### src/rtl/video_timing_gen.sv
// Raster timing source: free-running x/y counters with registered display-enable,
// sync and start-of-line/frame flags. Every output describes the same pixel.
module video_timing_gen #(
  parameter int H_ACTIVE = 640,
  parameter int H_FP     = 16,
  parameter int H_SYNC   = 96,
  parameter int H_BP     = 48,
  parameter int V_ACTIVE = 480,
  parameter int V_FP     = 10,
  parameter int V_SYNC   = 2,
  parameter int V_BP     = 33,
  parameter bit HS_POL   = 1'b0,
  parameter bit VS_POL   = 1'b0
) (
  input  logic       clk,
  input  logic       rst,
  input  logic       ce,
  output logic [9:0] x,
  output logic [9:0] y,
  output logic       vde,
  output logic       hsync,
  output logic       vsync,
  output logic       line_start,
  output logic       frame_start
);

  localparam int H_TOTAL = H_ACTIVE + H_FP + H_SYNC + H_BP;
  localparam int V_TOTAL = V_ACTIVE + V_FP + V_SYNC + V_BP;

  // Region boundaries are held one bit wider than the counters so that an
  // end-of-region value equal to 1024 still compares correctly.
  localparam logic [10:0] H_LAST_W     = 11'(H_TOTAL - 1);
  localparam logic [10:0] V_LAST_W     = 11'(V_TOTAL - 1);
  localparam logic [10:0] H_ACT_END    = 11'(H_ACTIVE);
  localparam logic [10:0] V_ACT_END    = 11'(V_ACTIVE);
  localparam logic [10:0] H_SYNC_START = 11'(H_ACTIVE + H_FP);
  localparam logic [10:0] H_SYNC_END   = 11'(H_ACTIVE + H_FP + H_SYNC);
  localparam logic [10:0] V_SYNC_START = 11'(V_ACTIVE + V_FP);
  localparam logic [10:0] V_SYNC_END   = 11'(V_ACTIVE + V_FP + V_SYNC);

  localparam logic [9:0] H_LAST = H_LAST_W[9:0];
  localparam logic [9:0] V_LAST = V_LAST_W[9:0];

  // The 10-bit coordinate outputs can only describe rasters up to 1024x1024.
  if (H_TOTAL > 1024) begin : g_bad_h_total
    $error("video_timing_gen: H_TOTAL=%0d does not fit the 10-bit x counter", H_TOTAL);
  end
  if (V_TOTAL > 1024) begin : g_bad_v_total
    $error("video_timing_gen: V_TOTAL=%0d does not fit the 10-bit y counter", V_TOTAL);
  end
  if (H_ACTIVE < 1 || V_ACTIVE < 1) begin : g_bad_active
    $error("video_timing_gen: active region must be at least one pixel");
  end

  logic       h_wrap;
  logic       v_wrap;
  logic [9:0] x_next;
  logic [9:0] y_next;
  logic       vde_next;
  logic       hsync_next;
  logic       vsync_next;
  logic       line_start_next;
  logic       frame_start_next;
  logic       h_in_sync;
  logic       v_in_sync;

  // Raster position that the next advancing ce will move to.
  always_comb begin
    h_wrap = (x == H_LAST);
    v_wrap = (y == V_LAST);
    x_next = 10'd0;
    y_next = y;
    if (!h_wrap) begin
      x_next = x + 10'd1;
    end
    if (h_wrap) begin
      y_next = v_wrap ? 10'd0 : (y + 10'd1);
    end
  end

  // Flags decoded from the next position so that, once registered, they line
  // up with x/y on the same cycle; vsync follows y and so changes only at x=0.
  always_comb begin
    vde_next         = ({1'b0, x_next} < H_ACT_END) && ({1'b0, y_next} < V_ACT_END);
    h_in_sync        = ({1'b0, x_next} >= H_SYNC_START) && ({1'b0, x_next} < H_SYNC_END);
    v_in_sync        = ({1'b0, y_next} >= V_SYNC_START) && ({1'b0, y_next} < V_SYNC_END);
    hsync_next       = h_in_sync ? HS_POL : ~HS_POL;
    vsync_next       = v_in_sync ? VS_POL : ~VS_POL;
    line_start_next  = (x_next == 10'd0);
    frame_start_next = (x_next == 10'd0) && (y_next == 10'd0);
  end

  // Output registers: reset parks on the last blanking pixel so the first ce
  // lands on (0,0); without ce the raster holds and the pulses drop.
  always_ff @(posedge clk) begin
    if (rst) begin
      x           <= H_LAST;
      y           <= V_LAST;
      vde         <= 1'b0;
      hsync       <= ~HS_POL;
      vsync       <= ~VS_POL;
      line_start  <= 1'b0;
      frame_start <= 1'b0;
    end else if (ce) begin
      x           <= x_next;
      y           <= y_next;
      vde         <= vde_next;
      hsync       <= hsync_next;
      vsync       <= vsync_next;
      line_start  <= line_start_next;
      frame_start <= frame_start_next;
    end else begin
      line_start  <= 1'b0;
      frame_start <= 1'b0;
    end
  end

endmodule

### config.mk
export PLATFORM = ihp-sg13g2
export DESIGN_NAME = video_timing_gen
export DESIGN_NICKNAME = d
export VERILOG_FILES = /design/src/rtl/video_timing_gen.sv
export SDC_FILE = /design/constraint.sdc
export NUM_CORES = 1
export LEC_CHECK = 0
export BUFFER_PORTS_ARGS = -buffer_cell sg13g2_buf_4
export CORE_MARGIN = 22
export CORE_UTILIZATION = 30
export CTS_CLUSTER_DIAMETER = 200
export CTS_CLUSTER_SIZE = 8
export DETAILED_ROUTE_END_ITERATION = 8
export PLACE_DENSITY = 0.59
export SYNTH_ARGS = -nofsm -noshare
export SYNTH_HDL_FRONTEND = slang
export SYNTH_SLANG_ARGS = --single-unit
### constraint.sdc
create_clock -name clk -period 1.6 [get_ports clk]
set_clock_uncertainty 0.05 [all_clocks]
set_input_delay 0.16 -clock clk [delete_from_list [all_inputs] [get_ports clk]]
set_output_delay 0.16 -clock clk [all_outputs]
set_load 0.02 [all_outputs]
After elaboration in Yosys (flattened, before gate mapping)
Cells that the tools add are included.
{ "word_totals": {"reg_bits": 25, "input_bits": 3, "out_inout_bits": 25} }
{ "classes": {"add_sub_neg": 2, "n_lt_le_gt_ge": 6, "eq_ne": 2, "muxes": 5, "bitwise": 1, "n_reduce_logical": 7} }
{ "op_table": {"columns": ["operator", "count"], "rows": [
  ["2-to-1 mux 10 bit", 3],
  ["adder 10 x 1 -> 10 bit, second input constant", 2],
  ["equality test 10 bit, second input constant", 2],
  ["logical NOT 10 bit", 2],
  ["less-than comparator 10 bit, second input constant", 2],
  ["less-than comparator 10 x 9 -> 1 bit, second input constant", 2],
  [">= comparator 10 bit, second input constant", 1],
  [">= comparator 10 x 9 -> 1 bit, second input constant", 1],
  ["logical AND 1 bit", 4],
  ["2-to-1 mux 1 bit", 2],
  ["OR reduction 2 bit", 1],
  ["NOT 1 bit", 1]
]} }

Depth between registers and ports, before layout
Gate-level depths: netlist of run 1.
{ "depth": {"word_depth": 6, "mapped_depth": 7, "mapped_depth_nobuf": 5} }

Worst setup path before layout of run 1
No wires, ideal clock.
{ "synth_timing": {"path_kind": "reg2reg", "startpoint": "register x[3]", "endpoint": "register vde", "setup_ns": 0.117, "t_arrival_ns": 1.186, "setup_slack_ns": 0.247, "stages_incl_launch_ff": 7, "n_path_buf": 1, "period_less_slack_ns": 1.353, "path_cell_list": "dfrbpq_1 > and4_1 > buf_8 > nand4_1 > mux2_1 > a221oi_1 > a21o_1"} }
{ "synth_via": {"elab_chain_cells": 4, "elab_cells_between_ends": 7, "cone_classes": "add/sub (1); order compare (2); eq/ne (1); mux (2); reduce/logical (1)"} }
{ "synth_rtl": {"columns": ["element", "line", "text"], "rows": [
  ["from (decl)", "18", "output logic [9:0] x,"],
  ["from (signal assigned)", "105", "x <= x_next;"],
  ["adder 10 x 1 -> 10 bit or equality test 10 bit (tied branches)", "74, 69", null],
  ["2-to-1 mux 10 bit, on equally long branches", "73, 76", null],
  ["less-than comparator 10 bit or less-than comparator 10 x 9 -> 1 bit (tied branches)", "84", "vde_next = ({1'b0, x_next} < H_ACT_END) && ({1'b0, y_next} < V_ACT_END);"],
  ["logical AND 1 bit *", "84", null],
  ["to (signal assigned)", "107", "vde <= vde_next;"],
  ["to (decl)", "20", "output logic vde,"]
]} }
Mark *: on every way between the ends. The rest lies on a longest branch, timed or not.
A chain may end at the register's enable or synchronous reset.

Worst setup path after layout of run 1
{ "layout_timing": {"startpoint": "register x[3]", "endpoint": "register vsync"} }
{ "layout_via": {"elab_chain_cells": 5, "elab_cells_between_ends": 6, "cone_classes": "order compare (2); eq/ne (1); mux (2); reduce/logical (1)"} }
{ "layout_rtl": {"columns": ["element", "line", "text"], "rows": [
  ["equality test 10 bit *", "69", "h_wrap = (x == H_LAST);"],
  ["2-to-1 mux 10 bit *", "76", "if (h_wrap) begin"],
  [">= comparator 10 x 9 -> 1 bit or less-than comparator 10 x 9 -> 1 bit (tied branches)", "86", "v_in_sync = ({1'b0, y_next} >= V_SYNC_START) && ({1'b0, y_next} < V_SYNC_END);"],
  ["logical AND 1 bit *", "86", null],
  ["2-to-1 mux 1 bit *", "88", "vsync_next = v_in_sync ? VS_POL : ~VS_POL;"],
  ["to (signal assigned)", "101", "vsync <= ~VS_POL;"],
  ["to (signal assigned)", "109", "vsync <= vsync_next;"],
  ["to (decl)", "22", "output logic vsync,"]
]} }
Marks and branches as above.

==> results of run 1 <==
-- placed cells by master, fill, tap and decap left out, types with 12 or more instances in the layout --
master    instances
a21oi_1          12
tiehi            25
inv_1            14
buf_4            32
nor2_1           14
nand3_1          13
nand2_1          13
dfrbpq_1         25
o21ai_1          12
buf_1            14
-- layer usage --
metal	vias to the layer above	routed length [um]
Metal4	0	74
Metal5	-	0
Metal2	630	3120
Metal3	14	2490
Metal1	782	-
-- metrics by stage --
step           utilization  setup slack [ps]  instance area [sq um]
6_report             0.380               144                   3500
5_1_grt              0.380              38.6                   3500
4_1_cts              0.380               152                   3500
3_5_place_dp         0.371               204                   3410
3_3_place_gp         0.371               194                   3410
2_1_floorplan            -               247                   3040
-- power by group --
group,internal [W],total [W],switching (W)
Combinational,0.000128,0.000310,0.000182
Clock,0.000121,0.000267,0.000145
Sequential,0.000868,0.000903,0.0000354
-- cell type report --
class                      count  area, sq um  area share
multi-input combinational    140         1440       0.412
timing repair buffer          42          503       0.144
clock inverter                 3         16.3     0.00466
sequential                    25         1220       0.350
clock buffer                   5         72.6      0.0207
tie                           25          181      0.0518
inverter                      11         59.9      0.0171
-- kinds of logic (layout without fill, tap and decap cells) --
family,after synthesis,after routing,share of synthesized area
AO/OA/AOI/OAI,32,32,0.113
XOR/XNOR,12,12,0.0608
buffers and inverters,19,61,0.0653
flip-flops,25,25,0.428
multiplexers,2,2,0.0127
other,1,25,0.00253
AND/OR/NAND/NOR,94,94,0.318
-- sequential cells by signal, indices dropped and copies added (netlist names) --
signal       flops
x               10
vsync            1
y               10
vde              1
line_start       1
hsync            1
frame_start      1
-- worst max-delay path by stage --
stage	to	depth (start not counted)
final	vsync	6
after global routing	vsync	6
after CTS	vsync	6
after detailed placement	vsync	6
after global placement	vsync	6
after floorplan	vde	6
==> summary.txt, run 1 <==
Outcome
  • Run status: finished, final reports clean

Critical path
  • FF-to-FF End: vsync
  • CP endpoint kind: flip-flop
  • CP required: 1630 ps
  • Worst r2r path cells: 6
  • Critical path buffers and inverters: 1
  • CP Launch Type: flip-flop
  • Crit-path leading delay family: simple AND/OR/NAND/NOR gates
  • Crit-path cells: buf_1, nand4_1, nor4_2, nand2_1, a221oi_1, a21oi_1
  • CP Data Arrival Time: 1480 ps
  • R2r startpoint: x[3]
  • CP max-delay cell: nor4_2
  • CP max FO: 7
  • R2R Setup Slk: 140 ps
  • Crit path from: x[3]
  • Type of the worst setup path: reg -> reg
  • Max stage delay on crit path: 300 ps

Die
  • Initial core utilization: 0.311
  • TAP cells: 0
  • Row count: 25
  • Die ar.: 20100 sq um
  • Chip height: 142 um
  • Core Region: 9210 sq um
  • # IOs: 28
  • Horiz. Die Dim: 142 um

Drt
  • Vias/cell: 5.68
  • Initial DRT Pass Iterations: 4
  • Iter 0 DRT Violations: 85
  • Routed length per instance: 22.6 um
  • Routed WL: 5680 um
  • Antenna-violating nets left: 0
  • Number of vias in the routed layout: 1426
  • DR DRC count: 0

Job
  • Max Cap Viol: 0

Clock tree
  • Setup repair bufs after CTS: 0
  • CTS tree: done
  • Hold Buf Count CTS: 0
  • CTS root buf: buf_4
  • H-tree Lvls: 2
  • CTS buffer count: 5
  • Clock transition at path regs: 50 ps
  • PostCTS Resize Cnt: 0
  • Clk Latency, worst-skew pair: 200 ps
  • Longest Clk Path Bufs: 2
  • Sink Count: 25

Timing
  • # setup viols final: 0
  • Setup TNS: 0 ps
  • Fmax: 0.687 GHz
  • Worst slew pin tran: 284 ps
  • Min Hold Slack: 67.1 ps
  • Slew HR: 0.887
  • Post-route minimum period: 1460 ps
  • Pins over their fanout limit: 0
  • Final slew viol count: 0
  • Final Hold Fails: 0
  • RSZ-0062 raised after global routing: false
  • Period utilization: 0.910

GRT
  • Busiest grt layer: Metal2
  • GR Layer Usage Metal4: 0
  • Remaining Overflow, GRT: 0
  • First-pass GRT wire length: 8960 um
  • GR Util Metal3: 0.0654
  • GRT Resource Usage Total: 0.0404
  • Metal2 usage: 0.101
  • Antenna violations before repair: 0
  • Largest net degree at the start of global routing: 9
  • Vias in the first global route: 1456

Yosys
  • Seq/Total Area, Yosys: 0.428
  • Mapped Area: 2860 sq um
  • Avg Inst Size Synth: 15.5 sq um
  • Synth area leaders: dfrbpq_1, nand3_1, nand4_1
  • Distinct cells, synth: 34
  • Main flop type after synthesis: dfrbpq_1
  • Post-synth top area share: 0.428
  • #FFs+latches synth: 25
  • Top cells by count, synth: dfrbpq_1, nor2_1, nand2_1, nand3_1
  • Syn Inst Count: 185
  • Post-synth top area cell: dfrbpq_1
  • Most common cell in the synthesized netlist: dfrbpq_1
  • Syn. warnings: 1

Place
  • GP Congestion: 0.477
  • IO buf count: 27
  • Dpl hpwl: 4540 um
  • Inst Count DP: 243

Power
  • Power density over cell area: 423 nW/um^2
  • VDD IR max: 3860 uV
  • Leak: 369 nW
  • Total power: 0.00148 W

Min path
  • Hold endpoint: x[6]
  • Hold path start: rst
  • Worst Hold Depth: 2
  • Hold Path Class: in -> reg

Final layout
  • Filler cells: 603
  • Synthesis-to-finish area growth: 22.3%
  • Nets: 253
  • Layout cell share with drive strength beyond 1: 0.155
  • Cell Count, Final, Fillers Out: 251
  • Final antenna diode count: 0
(Power assumes the default switching activity.)
==> run 2, diff against run 1 <==
--- a/config.mk
+++ b/config.mk
@@ -6,11 +6,12 @@
 export NUM_CORES = 1
 export LEC_CHECK = 0
 export BUFFER_PORTS_ARGS = -buffer_cell sg13g2_buf_4
-export CORE_MARGIN = 22
+export CORE_MARGIN = 20
 export CORE_UTILIZATION = 30
 export CTS_CLUSTER_DIAMETER = 200
 export CTS_CLUSTER_SIZE = 8
 export DETAILED_ROUTE_END_ITERATION = 8
+export GPL_TIMING_DRIVEN = 0
 export PLACE_DENSITY = 0.59
 export SYNTH_ARGS = -nofsm -noshare
 export SYNTH_HDL_FRONTEND = slang
==> run 2 against run 1 <==
Effect of this change: critical path depth grew 2; non-clock buffer count grew 5; clock-buffer cell count is the same; flip-flop and latch count is the same; global-route usage grew 0.29 points; utilization grew 1.1 points; fmax shrank 3.9%; clock power is essentially flat; largest power group unchanged.
==> summary.txt, run 2 (synthesis results as in run 1) <==
GRT
  • Remaining Overflow, GRT: 0 (unchanged)
  • Busiest grt layer: Metal2
  • First-pass GRT wire length: 9320 um (+4.0%)
  • GR Util Metal3: 0.0719 (+0.00650)
  • Antenna violations before repair: 0 (unchanged)
  • GR Layer Usage Metal4: 0 (unchanged)
  • Largest net degree at the start of global routing: 9 (unchanged)
  • GRT Resource Usage Total: 0.0433 (+0.00288)
  • Vias in the first global route: 1526 (+4.8%)
  • Metal2 usage: 0.105 (+0.00449)

Final layout
  • Nets: 258 (+2.0%)
  • Util after Layout: 0.391 (+0.0108)
  • Multi-input gate area: 1440 sq um (unchanged)
  • Commonest non-fill, non-tap cell in the layout: buf_4
  • Filler cells: 607 (+0.66%)
  • Synthesis-to-finish area growth: 25.8%
  • Layout cell share with drive strength beyond 1: 0.188 (+0.0321)
  • Largest registers: x (10), y (10)
  • Register area: 1230 sq um (+0.74%)
  • Final antenna diode count: 0 (unchanged)
  • Commonest non-fill, non-tap cells in the layout: buf_4, tiehi, dfrbpq_1, buf_1

Drt
  • Antenna-violating nets left: 0 (unchanged)
  • DR DRC count: 0 (unchanged)
  • Routed length per instance: 22.8 um (+0.69%)
  • Number of vias in the routed layout: 1448 (+1.5%)
  • Initial DRT Pass Iterations: 4 (unchanged)
  • Routed WL: 5840 um (+2.7%)
  • Iter 0 DRT Violations: 81 (-4.7%)
  • Vias/cell: 5.66 (-0.44%)

Job
  • Max Cap Viol: 0 (unchanged)

Timing
  • Setup TNS: 0 ps (unchanged)
  • Final slew viol count: 0 (unchanged)
  • Period utilization: 0.947 (+0.0371)
  • Post-route minimum period: 1520 ps (+59.3 ps)
  • Pins over their fanout limit: 0 (unchanged)
  • Final Hold Fails: 0 (unchanged)
  • Fmax: 0.660 GHz (-3.9%)
  • Worst slew pin tran: 268 ps (-15.4 ps)
  • Slew HR: 0.893 (+0.00613)
  • # setup viols final: 0 (unchanged)
  • Min Hold Slack: 96.6 ps (+29.5 ps)

Critical path
  • Crit-path cells: and4_1, buf_8, and4_1, buf_8, buf_2, a22oi_1, a221oi_1, a21o_1
  • CP required: 1630 ps (about the same)
  • CP endpoint kind: flip-flop
  • CP Data Arrival Time: 1540 ps (+60 ps)
  • Type of the worst setup path: reg -> reg
  • CP max-delay cell: a221oi_1
  • Max stage delay on crit path: 230 ps (-70 ps)
  • CP Launch Type: flip-flop
  • CP max FO: 8 (+1)

Power
  • VDD IR max: 2720 uV (-29%)
  • Leak: 363 nW (-1.5%)
  • Power density over cell area: 424 nW/um^2 (+0.36%)
  • Total power: 0.00153 W (+3.2%)

Place
  • GP Congestion: 0.492 (+3.2%)
  • IO buf count: 25 (-7.4%)
  • Dpl hpwl: 4500 um (-0.85%)

Die
  • Horiz. Die Dim: 138 um (-2.8%)
  • Core Region: 9210 sq um (unchanged)
  • Die ar.: 19000 sq um (-5.6%)
  • Chip height: 138 um (-2.8%)
  • # IOs: 28 (unchanged)
  • Row count: 25 (unchanged)
  • TAP cells: 0 (unchanged)
  • Initial core utilization: 0.311 (unchanged)

Clock tree
  • Sink Count: 25 (unchanged)
  • CTS tree: done
  • Clk Latency, worst-skew pair: 200 ps (about the same)
  • Clock transition at path regs: 50 ps (about the same)
  • H-tree Lvls: 2 (unchanged)
  • CTS root buf: buf_4
  • Hold Buf Count CTS: 0 (unchanged)
  • Longest Clk Path Bufs: 2 (unchanged)
  • CTS buffer count: 5 (unchanged)

Min path
  • Hold Path Class: in -> reg

Outcome
  • Run status: finished, final reports clean
run 2: cell types whose count changed in the layout (fill, tap and decap cells not counted), sizes merged:
| cell | change |
|---|---|
| buf | +5 |
run 2: what timing repair did:
action	in CTS	in global routing
setup endpoints to repair	1	1
gates resized for setup	2	4
pin swaps	3	2
setup buffers	2	4
run 2: power breakdown:
part | internal (W) | total [W] | switching, W
Combinational | 0.000162 | 0.000355 | 0.000193
Clock | 0.000121 | 0.000265 | 0.000144
Sequential | 0.000872 | 0.000907 | 0.0000357
Total | 0.00115 | 0.00153 | 0.000372
run 2: metal layers:
metal	up-vias	wire length, um
Metal1	791	-
Metal2	645	3160
Metal3	12	2610
Metal4	0	61
Metal5	-	0
run 2: path summary, 6_finish.rpt:
kind	start	end	slack, ps	cells past startpoint
max	x[3]	vde	80	8
min	rst	hsync	100	3
max reg2reg	x[3]	vde	80	8
min reg2reg	vsync	vsync	290	2
run 2: through the flow:
step / std cells / worst slack [ps] / instance area, sq um
6_report: 256 / 84.8 / 3600
4_1_cts: 252 / 42.9 / 3570
3_3_place_gp: 234 / 63.3 / 3400
2_1_floorplan: 209 / 247 / 3040
3_5_place_dp: 242 / -67.8 / 3460
5_1_grt: 256 / -0.478 / 3600
run 2: worst max-delay path, delay by kind of cell (launching register included):
kind | cells | cell delay [ps]
AO/OA/AOI/OAI | 3 | 480
AND/OR/NAND/NOR | 2 | 360
buffers and inverters | 3 | 280
flip-flops | 1 | 210
run 2: layout make-up:
cell class | count | share of cell area
timing repair buffer | 39 | 0.129
clock buffer | 5 | 0.0202
clock inverter | 3 | 0.00453
buffer | 8 | 0.0353
tie | 25 | 0.0504
sequential | 25 | 0.343
inverter | 11 | 0.0166
multi-input combinational | 140 | 0.401
